--- config.mk ---
export PLATFORM = ihp-sg13g2
export DESIGN_NAME = multicycle_ctrl
export DESIGN_NICKNAME = d
export VERILOG_FILES = /design/src/rtl/cpu_ctrl_pkg.sv /design/src/rtl/alu_decoder.sv /design/src/rtl/multicycle_ctrl.sv
export SDC_FILE = /design/constraint.sdc
export NUM_CORES = 1
export LEC_CHECK = 0
export BUFFER_PORTS_ARGS = -buffer_cell sg13g2_buf_4
export CORE_AREA = 18 18 94 97
export DETAILED_ROUTE_END_ITERATION = 10
export DIE_AREA = 0 0 112 115
export PLACE_DENSITY = 0.79
export SETUP_SLACK_MARGIN = 0.5
export SLEW_MARGIN = 20
export SYNTH_ARGS = -nofsm -noshare
export SYNTH_HDL_FRONTEND = slang
export SYNTH_SLANG_ARGS = --single-unit
--- constraint.sdc ---
create_clock -name clk -period 1.25 [get_ports clk]
set_input_delay 0.0625 -clock clk [delete_from_list [all_inputs] [get_ports clk]]
set_output_delay 0.0625 -clock clk [all_outputs]
set_load 0.01 [all_outputs]
--- src/rtl/cpu_ctrl_pkg.sv ---
// Shared encodings for the multicycle RV32I controller: FSM states, opcodes,
// ALU operation codes and the latched decode record.
package cpu_ctrl_pkg;

    typedef enum logic [2:0] {
        S_IF  = 3'd0,
        S_ID  = 3'd1,
        S_EX  = 3'd2,
        S_MEM = 3'd3,
        S_WB  = 3'd4
    } state_t;

    localparam logic [6:0] OP_R   = 7'b0110011;
    localparam logic [6:0] OP_I   = 7'b0010011;
    localparam logic [6:0] OP_LW  = 7'b0000011;
    localparam logic [6:0] OP_SW  = 7'b0100011;
    localparam logic [6:0] OP_BEQ = 7'b1100011;

    localparam logic [3:0] ALU_AND  = 4'b0000;
    localparam logic [3:0] ALU_OR   = 4'b0001;
    localparam logic [3:0] ALU_ADD  = 4'b0010;
    localparam logic [3:0] ALU_SUB  = 4'b0110;
    localparam logic [3:0] ALU_SLT  = 4'b0111;
    localparam logic [3:0] ALU_SRL  = 4'b1000;
    localparam logic [3:0] ALU_SLL  = 4'b1001;
    localparam logic [3:0] ALU_SRA  = 4'b1010;
    localparam logic [3:0] ALU_SLTU = 4'b1011;
    localparam logic [3:0] ALU_XOR  = 4'b1101;

    typedef enum logic [2:0] {
        CLS_ILL = 3'd0,
        CLS_R   = 3'd1,
        CLS_I   = 3'd2,
        CLS_LW  = 3'd3,
        CLS_SW  = 3'd4,
        CLS_BEQ = 3'd5
    } instr_class_t;

    typedef struct packed {
        instr_class_t cls;
        logic [3:0]   alu_ctrl;
        logic         alu_src;
        logic         mem_to_reg;
    } decode_t;

    // Any encoding the ALU decoder rejects collapses to the illegal class.
    function automatic instr_class_t classify(input logic [6:0] opcode, input logic legal);
        instr_class_t c;
        if (!legal) begin
            c = CLS_ILL;
        end else begin
            case (opcode)
                OP_R:    c = CLS_R;
                OP_I:    c = CLS_I;
                OP_LW:   c = CLS_LW;
                OP_SW:   c = CLS_SW;
                OP_BEQ:  c = CLS_BEQ;
                default: c = CLS_ILL;
            endcase
        end
        return c;
    endfunction

endpackage

--- src/rtl/alu_decoder.sv ---
// Combinational instruction decoder: opcode/funct3/funct7 to ALU operation
// code plus a legality flag for the supported RV32I subset.
module alu_decoder
    import cpu_ctrl_pkg::*;
(
    input  logic [6:0] opcode,
    input  logic [2:0] funct3,
    input  logic [6:0] funct7,
    output logic [3:0] alu_ctrl,
    output logic       legal
);

    // Operation select and legality check.
    always_comb begin
        alu_ctrl = ALU_ADD;
        legal    = 1'b0;
        case (opcode)
            OP_R: begin
                if (funct7 == 7'b0000000) begin
                    legal = 1'b1;
                    case (funct3)
                        3'b000:  alu_ctrl = ALU_ADD;
                        3'b001:  alu_ctrl = ALU_SLL;
                        3'b010:  alu_ctrl = ALU_SLT;
                        3'b011:  alu_ctrl = ALU_SLTU;
                        3'b100:  alu_ctrl = ALU_XOR;
                        3'b101:  alu_ctrl = ALU_SRL;
                        3'b110:  alu_ctrl = ALU_OR;
                        3'b111:  alu_ctrl = ALU_AND;
                        default: legal    = 1'b0;
                    endcase
                end else if (funct7 == 7'b0100000) begin
                    case (funct3)
                        3'b000:  begin alu_ctrl = ALU_SUB; legal = 1'b1; end
                        3'b101:  begin alu_ctrl = ALU_SRA; legal = 1'b1; end
                        default: legal = 1'b0;
                    endcase
                end else begin
                    legal = 1'b0;
                end
            end
            OP_I: begin
                case (funct3)
                    3'b000: begin alu_ctrl = ALU_ADD; legal = 1'b1; end
                    3'b010: begin alu_ctrl = ALU_SLT; legal = 1'b1; end
                    3'b100: begin alu_ctrl = ALU_XOR; legal = 1'b1; end
                    3'b110: begin alu_ctrl = ALU_OR;  legal = 1'b1; end
                    3'b111: begin alu_ctrl = ALU_AND; legal = 1'b1; end
                    3'b001: begin alu_ctrl = ALU_SLL; legal = (funct7 == 7'b0000000); end
                    3'b101: begin
                        if (funct7 == 7'b0000000) begin
                            alu_ctrl = ALU_SRL;
                            legal    = 1'b1;
                        end else if (funct7 == 7'b0100000) begin
                            alu_ctrl = ALU_SRA;
                            legal    = 1'b1;
                        end else begin
                            legal    = 1'b0;
                        end
                    end
                    default: legal = 1'b0;
                endcase
            end
            OP_LW:   legal = (funct3 == 3'b010);
            OP_SW:   legal = (funct3 == 3'b010);
            OP_BEQ:  begin alu_ctrl = ALU_SUB; legal = (funct3 == 3'b000); end
            default: legal = 1'b0;
        endcase
    end

endmodule

--- src/rtl/multicycle_ctrl.sv ---
// Multicycle control FSM for the RV32I datapath (IF->ID->EX->[MEM]->WB).
// Optional PERF_CNT_EN adds cycle_cnt/instret_cnt performance counters.
module multicycle_ctrl
    import cpu_ctrl_pkg::*;
#(
    parameter int MEM_TIMEOUT = 16
) (
    input  logic        clk,
    input  logic        rst,
    input  logic [31:0] instr,
    input  logic        zero,
    input  logic        dmem_ready,
    output logic        PCSrc,
    output logic        ALUSrc,
    output logic        RegWrite,
    output logic        MemToReg,
    output logic [3:0]  ALUCtrl,
    output logic        loadPC,
    output logic        MemRead,
    output logic        MemWrite,
    output logic [2:0]  state,
    output logic        illegal_instr,
    output logic        mem_timeout
`ifdef PERF_CNT_EN
    ,
    output logic [31:0] cycle_cnt,
    output logic [31:0] instret_cnt
`endif
);

    localparam int CW = (MEM_TIMEOUT > 0) ? $clog2(MEM_TIMEOUT + 1) : 1;

    state_t        state_r, state_nxt_s;
    decode_t       dec_r, dec_now_s, dec_s;
    instr_class_t  cls_now_s;
    logic [3:0]    dec_alu_s;
    logic          dec_legal_s;
    logic [CW-1:0] wait_cnt_r, wait_cnt_nxt_s;
    logic          tmo_s;
    logic          pcsrc_nxt_s, alusrc_nxt_s, regwrite_nxt_s, memtoreg_nxt_s;
    logic          loadpc_nxt_s, memread_nxt_s, memwrite_nxt_s, illegal_nxt_s, tmo_nxt_s;
    logic [3:0]    aluctrl_nxt_s;
    logic          unused_instr_s;

    alu_decoder u_alu_decoder (
        .opcode   (instr[6:0]),
        .funct3   (instr[14:12]),
        .funct7   (instr[31:25]),
        .alu_ctrl (dec_alu_s),
        .legal    (dec_legal_s)
    );

    assign unused_instr_s = ^{instr[24:15], instr[11:7]};
    assign cls_now_s      = classify(instr[6:0], dec_legal_s);
    assign state          = state_r;

    // Fresh decode of the current instruction word.
    always_comb begin
        dec_now_s.cls        = cls_now_s;
        dec_now_s.alu_ctrl   = dec_alu_s;
        dec_now_s.alu_src    = (cls_now_s == CLS_I) || (cls_now_s == CLS_LW) || (cls_now_s == CLS_SW);
        dec_now_s.mem_to_reg = (cls_now_s == CLS_LW);
    end

    // Outputs for EX are registered at the end of ID, before dec_r is loaded.
    always_comb begin
        if (state_r == S_ID) begin
            dec_s = dec_now_s;
        end else begin
            dec_s = dec_r;
        end
    end

    // Next-state logic and MEM wait/timeout tracking.
    always_comb begin
        state_nxt_s    = state_r;
        wait_cnt_nxt_s = {CW{1'b0}};
        tmo_s          = 1'b0;
        case (state_r)
            S_IF: state_nxt_s = S_ID;
            S_ID: state_nxt_s = S_EX;
            S_EX: begin
                if ((dec_r.cls == CLS_LW) || (dec_r.cls == CLS_SW)) begin
                    state_nxt_s = S_MEM;
                end else begin
                    state_nxt_s = S_WB;
                end
            end
            S_MEM: begin
                // Ready on the final allowed cycle still completes normally.
                if (dmem_ready) begin
                    state_nxt_s = S_WB;
                end else if ((MEM_TIMEOUT != 0) && (wait_cnt_r == CW'(MEM_TIMEOUT - 1))) begin
                    state_nxt_s = S_WB;
                    tmo_s       = 1'b1;
                end else begin
                    wait_cnt_nxt_s = wait_cnt_r + CW'(1);
                end
            end
            S_WB:    state_nxt_s = S_IF;
            default: state_nxt_s = S_IF;
        endcase
    end

    // Output values for the state about to be entered.
    always_comb begin
        pcsrc_nxt_s    = 1'b0;
        alusrc_nxt_s   = 1'b0;
        regwrite_nxt_s = 1'b0;
        memtoreg_nxt_s = 1'b0;
        aluctrl_nxt_s  = ALU_ADD;
        loadpc_nxt_s   = 1'b0;
        memread_nxt_s  = 1'b0;
        memwrite_nxt_s = 1'b0;
        illegal_nxt_s  = 1'b0;
        tmo_nxt_s      = 1'b0;
        case (state_nxt_s)
            S_EX: begin
                aluctrl_nxt_s = dec_s.alu_ctrl;
                alusrc_nxt_s  = dec_s.alu_src;
                illegal_nxt_s = (dec_s.cls == CLS_ILL);
            end
            S_MEM: begin
                aluctrl_nxt_s  = dec_s.alu_ctrl;
                alusrc_nxt_s   = dec_s.alu_src;
                memread_nxt_s  = (dec_s.cls == CLS_LW);
                memwrite_nxt_s = (dec_s.cls == CLS_SW);
            end
            S_WB: begin
                // zero is only meaningful here when arriving straight from EX.
                aluctrl_nxt_s  = dec_s.alu_ctrl;
                alusrc_nxt_s   = dec_s.alu_src;
                loadpc_nxt_s   = 1'b1;
                pcsrc_nxt_s    = (dec_s.cls == CLS_BEQ) && (state_r == S_EX) && zero;
                regwrite_nxt_s = (dec_s.cls inside {CLS_R, CLS_I, CLS_LW}) && !tmo_s;
                memtoreg_nxt_s = dec_s.mem_to_reg;
                tmo_nxt_s      = tmo_s;
            end
            default: begin
                aluctrl_nxt_s = ALU_ADD;
            end
        endcase
    end

    // State, latched decode, wait counter and registered outputs.
    always_ff @(posedge clk) begin
        if (rst) begin
            state_r       <= S_IF;
            dec_r         <= '{cls: CLS_ILL, alu_ctrl: ALU_ADD, alu_src: 1'b0, mem_to_reg: 1'b0};
            wait_cnt_r    <= {CW{1'b0}};
            PCSrc         <= 1'b0;
            ALUSrc        <= 1'b0;
            RegWrite      <= 1'b0;
            MemToReg      <= 1'b0;
            ALUCtrl       <= ALU_ADD;
            loadPC        <= 1'b0;
            MemRead       <= 1'b0;
            MemWrite      <= 1'b0;
            illegal_instr <= 1'b0;
            mem_timeout   <= 1'b0;
        end else begin
            state_r <= state_nxt_s;
            if (state_r == S_ID) begin
                dec_r <= dec_now_s;
            end else begin
                dec_r <= dec_r;
            end
            wait_cnt_r    <= wait_cnt_nxt_s;
            PCSrc         <= pcsrc_nxt_s;
            ALUSrc        <= alusrc_nxt_s;
            RegWrite      <= regwrite_nxt_s;
            MemToReg      <= memtoreg_nxt_s;
            ALUCtrl       <= aluctrl_nxt_s;
            loadPC        <= loadpc_nxt_s;
            MemRead       <= memread_nxt_s;
            MemWrite      <= memwrite_nxt_s;
            illegal_instr <= illegal_nxt_s;
            mem_timeout   <= tmo_nxt_s;
        end
    end

`ifdef PERF_CNT_EN
    // Free-running cycle counter and retired-instruction counter.
    always_ff @(posedge clk) begin
        if (rst) begin
            cycle_cnt   <= 32'd0;
            instret_cnt <= 32'd0;
        end else begin
            cycle_cnt <= cycle_cnt + 32'd1;
            if (state_r == S_WB) begin
                instret_cnt <= instret_cnt + 32'd1;
            end else begin
                instret_cnt <= instret_cnt;
            end
        end
    end
`endif

endmodule

--- ihp-sg13g2_excerpts/config.mk ---
# From ihp-sg13g2/config.mk (excerpt)
# The design's config.mk overrides what is set with ?=.
export DONT_USE_CELLS += \
sg13g2_lgcp_1 \
sg13g2_sighold \
sg13g2_slgcp_1 \
sg13g2_dfrbp_2
export IO_PLACER_V ?= Metal2
export IO_PLACER_H ?= Metal3
export MIN_ROUTING_LAYER    ?= Metal2
export MAX_ROUTING_LAYER    ?= Metal5
--- ihp-sg13g2_excerpts/tech.lef ---
# From ihp-sg13g2/lef/sg13g2_tech.lef (excerpt)
LAYER Metal1
  TYPE ROUTING ;
  DIRECTION HORIZONTAL ;
  PITCH 0.42 ;
  WIDTH 0.16 ;
END Metal1
LAYER Metal2
  TYPE ROUTING ;
  DIRECTION VERTICAL ;
  PITCH 0.48 ;
  WIDTH 0.20 ;
END Metal2
LAYER Metal3
  TYPE ROUTING ;
  DIRECTION HORIZONTAL ;
  PITCH 0.42 ;
  WIDTH 0.20 ;
END Metal3
LAYER Metal4
  TYPE ROUTING ;
  DIRECTION VERTICAL ;
  PITCH 0.48 ;
  WIDTH 0.20 ;
END Metal4
LAYER Metal5
  TYPE ROUTING ;
  DIRECTION HORIZONTAL ;
  PITCH 0.42 ;
  WIDTH 0.20 ;
END Metal5
# From ihp-sg13g2/lef/sg13g2_stdcell.lef (excerpt)
SITE CoreSite
  CLASS CORE ;
  SIZE 0.48 BY 3.78 ;
END CoreSite
--- ihp-sg13g2_excerpts/setRC.tcl ---
# From ihp-sg13g2/setRC.tcl (excerpt)
# kohm/um and pF/um, for estimates until the routed wires are extracted.
set_layer_rc -layer Metal2 -resistance 2.53519E-03 -capacitance 1.69121E-04
set_layer_rc -layer Metal3 -resistance 1.54329E-03 -capacitance 1.82832E-04
set_layer_rc -layer Metal4 -resistance 6.31424E-04 -capacitance 1.66454E-04
set_layer_rc -layer Metal5 -resistance 6.84051E-04 -capacitance 8.57431E-05
set_wire_rc -signal -resistance 2.07259E-03 -capacitance 1.73072E-04
set_wire_rc -clock -resistance 2.48603E-03 -capacitance 1.44812E-04
--- ihp-sg13g2_excerpts/cells.lib ---
/* An excerpt, not the whole library; the values are those that the flow read. It holds, for a
   selection of cell families, the type with the most total area after synthesis. Some cells of the
   worst setup path after layout are included. Delay tables are given for some arcs of that path.
   Everything else is left out. */
/* ihp-sg13g2/lib/sg13g2_stdcell_typ_1p20V_25C.lib */
library (sg13g2_stdcell_typ_1p20V_25C) {
  delay_model : table_lookup;
  capacitive_load_unit (1,pf);
  leakage_power_unit : "1pW";
  time_unit : "1ns";
  voltage_unit : "1V";
  nom_temperature : 25;
  nom_voltage : 1.2;
  operating_conditions (sg13g2_stdcell_typ_1p20V_25C) {
    process : 1;
    temperature : 25;
    voltage : 1.2;
  }
  lu_table_template (TIMING_DELAY_7x7ds1) {
    variable_1 : input_net_transition;
    variable_2 : total_output_net_capacitance;
  }
  cell (sg13g2_a21oi_1) {
    area : 9.072;
    cell_leakage_power : 114.477;
    pin (Y) {
      direction : "output";
      function : "!((A1*A2)+B1)";
    }
    pin (A1) {
      direction : "input";
      capacitance : 0.00301392;
    }
    pin (A2) {
      direction : "input";
      capacitance : 0.00304949;
    }
    pin (B1) {
      direction : "input";
      capacitance : 0.00287829;
    }
  }
  cell (sg13g2_buf_2) {
    area : 9.072;
    pin (X) {
      direction : "output";
      function : "A";
      timing () {
        related_pin : "A";
        timing_sense : positive_unate;
        timing_type : combinational;
        cell_fall (TIMING_DELAY_7x7ds1) {
          index_1 ("0.0186, 0.0966, 0.174, 0.3294, 0.6408, 1.263, 2.5074");
          index_2 ("0.001, 0.0468, 0.078, 0.1296, 0.216, 0.36, 0.6");
          values ( \
            "0.0610477, 0.122568, 0.157706, 0.215185, 0.311077, 0.470558, 0.736255", \
            "0.0973287, 0.160149, 0.195372, 0.252816, 0.348678, 0.508213, 0.773823", \
            "0.121182, 0.185907, 0.221283, 0.278717, 0.374545, 0.533945, 0.799671", \
            "0.154834, 0.224317, 0.259635, 0.317004, 0.4127, 0.572011, 0.837483", \
            "0.200369, 0.278554, 0.314848, 0.371552, 0.466412, 0.625818, 0.890958", \
            "0.25536, 0.348347, 0.386094, 0.442896, 0.537948, 0.696205, 0.961124", \
            "0.323575, 0.436744, 0.478766, 0.539276, 0.635419, 0.794093, 1.05872" \
          );
        }
      }
    }
    pin (A) {
      direction : "input";
      capacitance : 0.00261926;
    }
  }
  cell (sg13g2_dfrbpq_1) {
    area : 48.9888;
    cell_leakage_power : 510.516;
    pin (Q) {
      direction : "output";
      function : "IQ";
    }
    pin (CLK) {
      direction : "input";
      capacitance : 0.00276968;
    }
    pin (D) {
      direction : "input";
      capacitance : 0.00141962;
    }
    pin (RESET_B) {
      direction : "input";
      capacitance : 0.00508666;
    }
    ff (IQ,IQN) {
      clear : "RESET_B'";
      clocked_on : "CLK";
      next_state : "D";
    }
  }
  cell (sg13g2_nand2b_1) {
    area : 9.072;
    cell_leakage_power : 128.618;
    pin (Y) {
      direction : "output";
      function : "!(!A_N*B)";
    }
    pin (A_N) {
      direction : "input";
      capacitance : 0.00224218;
    }
    pin (B) {
      direction : "input";
      capacitance : 0.00302537;
    }
  }
  cell (sg13g2_nor2_1) {
    area : 7.2576;
    cell_leakage_power : 82.9235;
    pin (Y) {
      direction : "output";
      function : "!(A+B)";
    }
    pin (A) {
      direction : "input";
      capacitance : 0.00304068;
    }
    pin (B) {
      direction : "input";
      capacitance : 0.00291906;
    }
  }
  cell (sg13g2_o21ai_1) {
    area : 9.072;
    cell_leakage_power : 126.64;
    pin (Y) {
      direction : "output";
      function : "!((A1+A2)*B1)";
    }
    pin (A1) {
      direction : "input";
      capacitance : 0.00337155;
    }
    pin (A2) {
      direction : "input";
      capacitance : 0.0033406;
    }
    pin (B1) {
      direction : "input";
      capacitance : 0.00320963;
    }
  }
  cell (sg13g2_or4_1) {
    area : 14.5152;
    pin (X) {
      direction : "output";
      function : "(A+B+C+D)";
      timing () {
        related_pin : "D";
        timing_sense : positive_unate;
        timing_type : combinational;
        cell_fall (TIMING_DELAY_7x7ds1) {
          index_1 ("0.0186, 0.0966, 0.174, 0.3294, 0.6408, 1.263, 2.5074");
          index_2 ("0.001, 0.0234, 0.039, 0.0648, 0.108, 0.18, 0.3");
          values ( \
            "0.140717, 0.227439, 0.269335, 0.331066, 0.429531, 0.590212, 0.856676", \
            "0.166576, 0.253652, 0.295168, 0.357419, 0.455544, 0.61642, 0.883114", \
            "0.190548, 0.278023, 0.319844, 0.382225, 0.48088, 0.641735, 0.908405", \
            "0.228767, 0.317814, 0.359922, 0.422907, 0.522306, 0.683671, 0.950641", \
            "0.28448, 0.377771, 0.420189, 0.482628, 0.582711, 0.744735, 1.0125", \
            "0.356484, 0.462667, 0.506908, 0.571073, 0.669032, 0.830473, 1.09893", \
            "0.458188, 0.582065, 0.629707, 0.696459, 0.79715, 0.960207, 1.22607" \
          );
        }
      }
    }
    pin (A) {
      direction : "input";
      capacitance : 0.00258785;
    }
    pin (B) {
      direction : "input";
      capacitance : 0.00249715;
    }
    pin (C) {
      direction : "input";
      capacitance : 0.00246439;
    }
    pin (D) {
      direction : "input";
      capacitance : 0.00238229;
    }
  }
}
### Word-level counts from Yosys, hierarchy flattened

Memories as Yosys holds them, arrays and structs flattened.
Cells that the tools add are included.

* equal/unequal tests: 29
* add/sub/neg operators: 1
* reduce and logical (&&, ||, !) cells: 21
* bitwise operators: 5
* mux-type cells: 25

Operators by type and width (number)
* $eq A3 B2 Y1 const B: 10
* $eq A3 B3 Y1 const B: 9
* $pmux W4 S6: 1
* $eq A7 B6 Y1 const B: 3
* $mux W4: 4
* $pmux W3 S5: 1
* $mux W3: 4
* $pmux W3 S4: 1
* $pmux W4 S3: 1
* $reduce_or A2 Y1: 6
* $eq A3 B1 Y1 const B: 3
* $logic_not A3 Y1: 3
* $mux W1: 9
* $mux W9: 1
* $pmux W4 S2: 1
* $eq A7 B2 Y1 const B: 1
* $eq A7 B5 Y1 const B: 1
* $eq A7 B7 Y1 const B: 1
* $logic_not A7 Y1: 1
* $add A5 B1 Y5 const B: 1
* $eq A5 B4 Y1 const B: 1
* $not A1 Y1: 5
* $reduce_or A5 Y1: 1
* $pmux W1 S4: 1
* other kinds (7): 11

* memories: 1
* ROM bits: 32
* output and inout port bits: 16
* flip-flop bits (word level): 30
* logic and storage cells: 98
* input port bits: 36

Memory list
* (no name shown): words 8, width 4, rd ports 1, clocked after Yosys merged registers in 0, write ports 0, line alu_decoder.sv:21 `case (funct3)`

### Logic depth before layout (Yosys ltp)

* word-level depth: 14
* gate-level depth with buffers: 8
* depth with buffers taken out: 6

### Cells and area by module

A second synthesis with hierarchy kept.

* cells, all modules: 194
* area, all modules: 3095.1 um^2

Modules (own cells, without submodules)
* multicycle_ctrl: sequential area each 1420.7 um^2, instances 1, area an instance 2521.8 um^2, cells each 138
* alu_decoder: sequential area each 0.0 um^2, instances 1, area an instance 573.3 um^2, cells each 56

### Worst setup path after synthesis

OpenSTA, ideal clock, no wires.

* kind: reg-to-reg
* start point: register state_r[0], in the netlist state[0]
* end point: register illegal_instr
* required time: 1.132 ns
* path buffers: 1
* slack: 0.094 ns
* stages on the path, launching flop included: 8
* setup time: 0.118 ns
* period minus slack after synthesis: 1.156 ns
* data arrival time: 1.038 ns
* path through: dfrbpq_1 > nor2b_1 > nand2b_1 > buf_1 > nor3_1 > or3_1 > o21ai_1 > and4_1

* longest elaborated chain between the ends: 6
* elaborated cells between the ends (all ways): 12
* those cells by class: eq/ne: 4; mux: 4; bitwise: 1; reduce/logical: 3

RTL lines
* start, declared: line multicycle_ctrl.sv:33 `state_t state_r, state_nxt_s;`
* start signal, assigned: line multicycle_ctrl.sv:162 `state_r <= state_nxt_s;`
* $mux W3: line multicycle_ctrl.sv:93 `end else if ((MEM_TIMEOUT != 0) && (wait_cnt_r == CW'(MEM_TIMEOUT - 1))) begin`
* $mux W3: line multicycle_ctrl.sv:91 `if (dmem_ready) begin`
* $pmux W3 S4: line multicycle_ctrl.sv:79 `case (state_r)`
* $eq A3 B2 Y1: line multicycle_ctrl.sv:117 `case (state_nxt_s)`
* $not A1 Y1 (no line)
* $reduce_or A2 Y1 (no line)
* end signal, assigned: line multicycle_ctrl.sv:177 `illegal_instr <= illegal_nxt_s;`
* end, declared: line multicycle_ctrl.sv:22 `output logic illegal_instr,`

Parallel ways exist; a longest one is shown, timed or not.
A chain may end at the register's enable or synchronous reset.

### Worst setup path after layout

* start point: register wait_cnt_r[1]
* end point: register MemToReg

* longest elaborated chain between the ends: 7

RTL lines
* start, declared: line multicycle_ctrl.sv:38 `logic [CW-1:0] wait_cnt_r, wait_cnt_nxt_s;`
* start signal, assigned: line multicycle_ctrl.sv:150 `wait_cnt_r <= {CW{1'b0}};`
* start signal, assigned: line multicycle_ctrl.sv:168 `wait_cnt_r <= wait_cnt_nxt_s;`
* $eq A5 B4 Y1: line multicycle_ctrl.sv:93
* $mux W3: line multicycle_ctrl.sv:93
* $mux W3: line multicycle_ctrl.sv:91
* $pmux W3 S4: line multicycle_ctrl.sv:79
* $eq A3 B3 Y1: line multicycle_ctrl.sv:117
* $not A1 Y1 (no line)
* $reduce_or A2 Y1 (no line)
* end signal, assigned: line multicycle_ctrl.sv:172 `MemToReg <= memtoreg_nxt_s;`
* end, declared: line multicycle_ctrl.sv:16 `output logic MemToReg,`

No other way between the ends.

### The excerpt's cells in the synthesized netlist

Cells by type
* dfrbpq_1: number 29, total area 1420.7 um^2
* nor2_1: number 29, total area 210.5 um^2
* a21oi_1: number 10, total area 90.7 um^2
* nand2b_1: number 10, total area 90.7 um^2
* o21ai_1: number 8, total area 72.6 um^2
* or4_1: number 3, total area 43.5 um^2
* other types (25): number 91, total area 961.4 um^2
* all cells: number 180, total area 2890.2 um^2

### Cell delays on the worst setup path of the routed design

With extracted wires. A load is pins plus wire; the timer also models wire resistance, so a delay can differ from the table's value at that load.

* kind: reg-to-reg
* clock arrival at the launching flip-flop: 0.2198 ns

Arcs
* dfrbpq_2: timing arc CLK->Q, edge in and out rise->rise, wire delay to the input 0.0000 ns, input slew 0.0414 ns, fanout 2, load capacitance 0.0099 pF, cell delay 0.1924 ns, arrival at the output 0.4121 ns
* nand4_1: timing arc D->Y, edge in and out rise->fall, wire delay to the input 0.0001 ns, input slew 0.0346 ns, fanout 2, load capacitance 0.0127 pF, cell delay 0.1811 ns, arrival at the output 0.5933 ns
* o21ai_1: timing arc A2->Y, edge in and out fall->rise, wire delay to the input 0.0002 ns, input slew 0.1686 ns, fanout 2, load capacitance 0.0081 pF, cell delay 0.1636 ns, arrival at the output 0.7571 ns
* buf_1: timing arc A->X, edge in and out rise->rise, wire delay to the input 0.0001 ns, input slew 0.1304 ns, fanout 1, load capacitance 0.0040 pF, cell delay 0.1010 ns, arrival at the output 0.8582 ns
* o21ai_1: timing arc B1->Y, edge in and out rise->fall, wire delay to the input 0.0000 ns, input slew 0.0303 ns, fanout 2, load capacitance 0.0127 pF, cell delay 0.0844 ns, arrival at the output 0.9426 ns
* or4_1: timing arc D->X, edge in and out fall->fall, wire delay to the input 0.0002 ns, input slew 0.0918 ns, fanout 3, load capacitance 0.0144 pF, cell delay 0.2169 ns, arrival at the output 1.1597 ns
* buf_2: timing arc A->X, edge in and out fall->fall, wire delay to the input 0.0002 ns, input slew 0.0786 ns, fanout 2, load capacitance 0.0108 pF, cell delay 0.1023 ns, arrival at the output 1.2622 ns
* buf_1: timing arc A->X, edge in and out fall->fall, wire delay to the input 0.0000 ns, input slew 0.0306 ns, fanout 1, load capacitance 0.0150 pF, cell delay 0.0921 ns, arrival at the output 1.3543 ns
* nor2_2: timing arc A->Y, edge in and out fall->rise, wire delay to the input 0.0004 ns, input slew 0.0548 ns, fanout 1, load capacitance 0.0076 pF, cell delay 0.0710 ns, arrival at the output 1.4256 ns

* data arrival time: 1.4257 ns
* required time: 1.3413 ns
* slack: -0.0845 ns

==> results.ini <==
[critical_path]
crit_buf_inv=3
path_cells=nand4_1 > o21ai_1 > buf_1 > o21ai_1 > or4_1 > buf_2 > buf_1 > nor2_2
critical_path_arrival_ps=1430
crit_slowest_cell=or4_1
cpPeakStageDelay_ps=220
crit_type=reg2reg
cpLargestDelayFamily=simple AND/OR/NAND/NOR gates
rr_worst_depth=8
r2r-start=wait_cnt_r[1]$_SDFF_PP0_
endpoint=MemToReg$_SDFF_PP0_
worstPathRequired_ps=1340
endpoint_kind=flip-flop
cp-startpoint=wait_cnt_r[1]$_SDFF_PP0_
cp_max_fo=3
path_depth=8
start_kind=flip-flop
worstReg2RegEnd=MemToReg$_SDFF_PP0_
reg2reg_slack_ps=-80

[sta]
slew_violations=0
hold_viol=0
setup_viol=5
post-route-period-util_pct=107
holdWs_ps=73.7
fin_tns_setup_ps=-179
fmaxAchievable_mhz=749
setup_slack_ps=-84.5
worst_pin_slew_ps=186
rsz0062_at_grt=yes
fin_skew_ps=9.52
slew-limit-headroom_pct=92.6
period_minus_slack_ps=1330
drv_fanout=0

[final_layout]
register_area_sq_mm=0.00143
antenna_cells=0
nFillCells=226
final_cell_mix=buf_4, buf_1, tiehi
instances_no_fill=308
final_common_cell=buf_4
layout-drive-gt1-share_pct=38.0
postLayoutCellArea_sq_mm=0.00454
multi_input_area_sq_mm=0.00151
finalNetCount=339
syn_to_final_growth_pct=57.2

[power]
pwr-share-comb_pct=20.0
intPower_mw=1.86
p_leak_nw=110
power_frac_seq_pct=56.1
clkPwrFrac_pct=23.9
p_sw_mw=0.460
swShare_pct=19.8
power.density_mw_per_mm2=511
peakVddDrop_mv=5.46

[place]
placed_cells=258
gp_congestion=0.445
post_dp_cell_area_sq_mm=0.00372
dpl.hpwl_um=4330
port-buffer-count=36
dp_slack_ps=24.8

[clock_network]
h-tree-depth=3
clkTransAtPathRegs_ps=40
cts_sinks=29
clockBufferDepth=2
numCtsBuffers=9
cts-root-buf=buf_4
cts_tree=built
clock_latency_ps=220

[floorplanning]
core_area_sq_mm=0.00570
row_count=20
die_h_um=115
die-area_sq_mm=0.0129
chipWidth_um=112
num_io_pins=52
start_util_pct=50.7
taps=0

[grt]
antenna_found_initial=0
track_usage_pct=6.91
grt_pass1_vias=1604
overflow=0
grt_pass1_wl_um=9580
grt_max_degree=9

[drt]
viasPerCell=5.70
drc=0
avgRoutedWirePerCell_um=23.9
drt_iter0_markers=108
ant_nets=0
via_count=1757
drtPass1Iterations=4
routed_wl_um=7360

[run]
maxCapViolations=0

[hold_path]
hold_depth=4
hold_class=in2reg

[run_status]
violations=negative setup slack
status=finished with violations

[yosys]
ys_types=31
ys_warn_count=1
synth-seq-cells=29
syn_area_sq_mm=0.00289
synth_cells=180
synth.avg_cell_area_sq_um=16.1
ys_seq_area_share_pct=49.2

==> synthesized netlist by cell type, drive strengths merged <==
| cell | instances | area [sq um] |
|---|---|---|
| dfrbpq | 29 | 1420 |
| nor2 | 29 | 210 |
| a21oi | 11 | 105 |
| nand2 | 11 | 79.8 |
| nand2b | 10 | 90.7 |
| nor4 | 10 | 142 |
| nor3 | 9 | 81.6 |
| buf | 8 | 98.0 |
| inv | 8 | 43.5 |
| nor2b | 8 | 76.2 |
| o21ai | 8 | 72.6 |
| a22oi | 5 | 54.2 |
| and2 | 4 | 36.3 |
| nand4 | 4 | 43.5 |
| a21o | 3 | 38.1 |
| nand3 | 3 | 27.2 |
| nand3b | 3 | 38.1 |
| or3 | 3 | 38.1 |
| or4 | 3 | 43.5 |
| xor2 | 3 | 43.5 |
| a221oi | 2 | 29.0 |
| xnor2 | 2 | 29.0 |
| and4 | 1 | 14.5 |
| mux2 | 1 | 18.1 |
| or2 | 1 | 9.07 |
| tiehi | 1 | 7.26 |
==> metrics by stage <==
| step | power, mW | util [%] |
|---|---|---|
| after global placement | 1.56 | 65.4 |
| after floorplan | 1.49 | - |
| after global routing | 2.41 | 79.7 |
| after CTS | 2.17 | 72.9 |
| after detailed placement | 1.57 | 65.4 |
| final | 2.32 | 79.7 |
==> how the worst min path moves through the flow <==
stage	end	slack (ps)	from
after CTS	PCSrc$_SDFF_PP0_	60	zero
after global routing	PCSrc$_SDFF_PP0_	60	zero
final	PCSrc$_SDFF_PP0_	70	zero
after global placement	dec_r[7]$_SDFF_PP0_	220	rst
after floorplan	state[0]$_SDFF_PP0_	190	rst
after detailed placement	dec_r[7]$_SDFF_PP0_	220	rst
==> per-layer routing <==
metal | wire length, um | GRT usage [%] | vias to the layer above | share of wire (%)
Metal1 | - | - | 866 | -
Metal2 | 3940 | 18.9 | 782 | 54
Metal3 | 2710 | 10.0 | 109 | 37
Metal4 | 702 | 0 | 0 | 9.5
Metal5 | 0 | 0 | - | 0
==> power groups by stage <==
| stage | sequential (mW) | combinational, mW | clock (mW) |
|---|---|---|---|
| 6_report | 1.30 | 0.465 | 0.554 |
| 5_1_grt | 1.30 | 0.495 | 0.610 |
| 4_1_cts | 1.30 | 0.305 | 0.564 |
| 3_5_place_dp | 1.31 | 0.257 | 0 |
| 3_3_place_gp | 1.31 | 0.252 | 0 |
| 2_1_floorplan | 1.32 | 0.172 | 0 |
==> sequential cells by signal, summed over array words and instances (netlist names) <==
signal / cells
ALUCtrl: 4
ALUSrc: 1
MemRead: 1
MemToReg: 1
MemWrite: 1
PCSrc: 1
RegWrite: 1
dec_r: 9
illegal_instr: 1
mem_timeout: 1
state: 3
wait_cnt_r: 5
==> layout make-up <==
class	instances	area share, %
inverters	8	0.998
multi-input cells	134	33.1
tie cells	29	4.63
clock buffers	13	3.51
clock inverters	3	0.359
repair buffers	92	25.8
flip-flops and latches	29	31.5
==> what timing repair did <==
item	in CTS	in global routing
pin swaps	15	28
setup endpoints to repair	31	32
endpoints found under the hold margin	1	0
gates resized for setup	14	53
hold buffers	1	0
setup buffers	22	11
==> worst min-delay path: stages <==
cell and delay (ps):
buf_4 60, inv_1 30, or4_1 80, nor4_2 40
==> logic make-up (layout without fill, tap and decap cells) <==
group / Yosys count / count (layout) / synth area share [%]
XOR/XNOR: 5 / 5 / 2.51
other: 1 / 29 / 0.251
AO/OA/AOI/OAI: 29 / 29 / 10.4
flip-flops: 29 / 29 / 49.2
AND/OR/NAND/NOR: 99 / 99 / 32.2
multiplexers: 1 / 1 / 0.628
buffers and inverters: 16 / 116 / 4.90
Power figures use the tool's default switching activity.
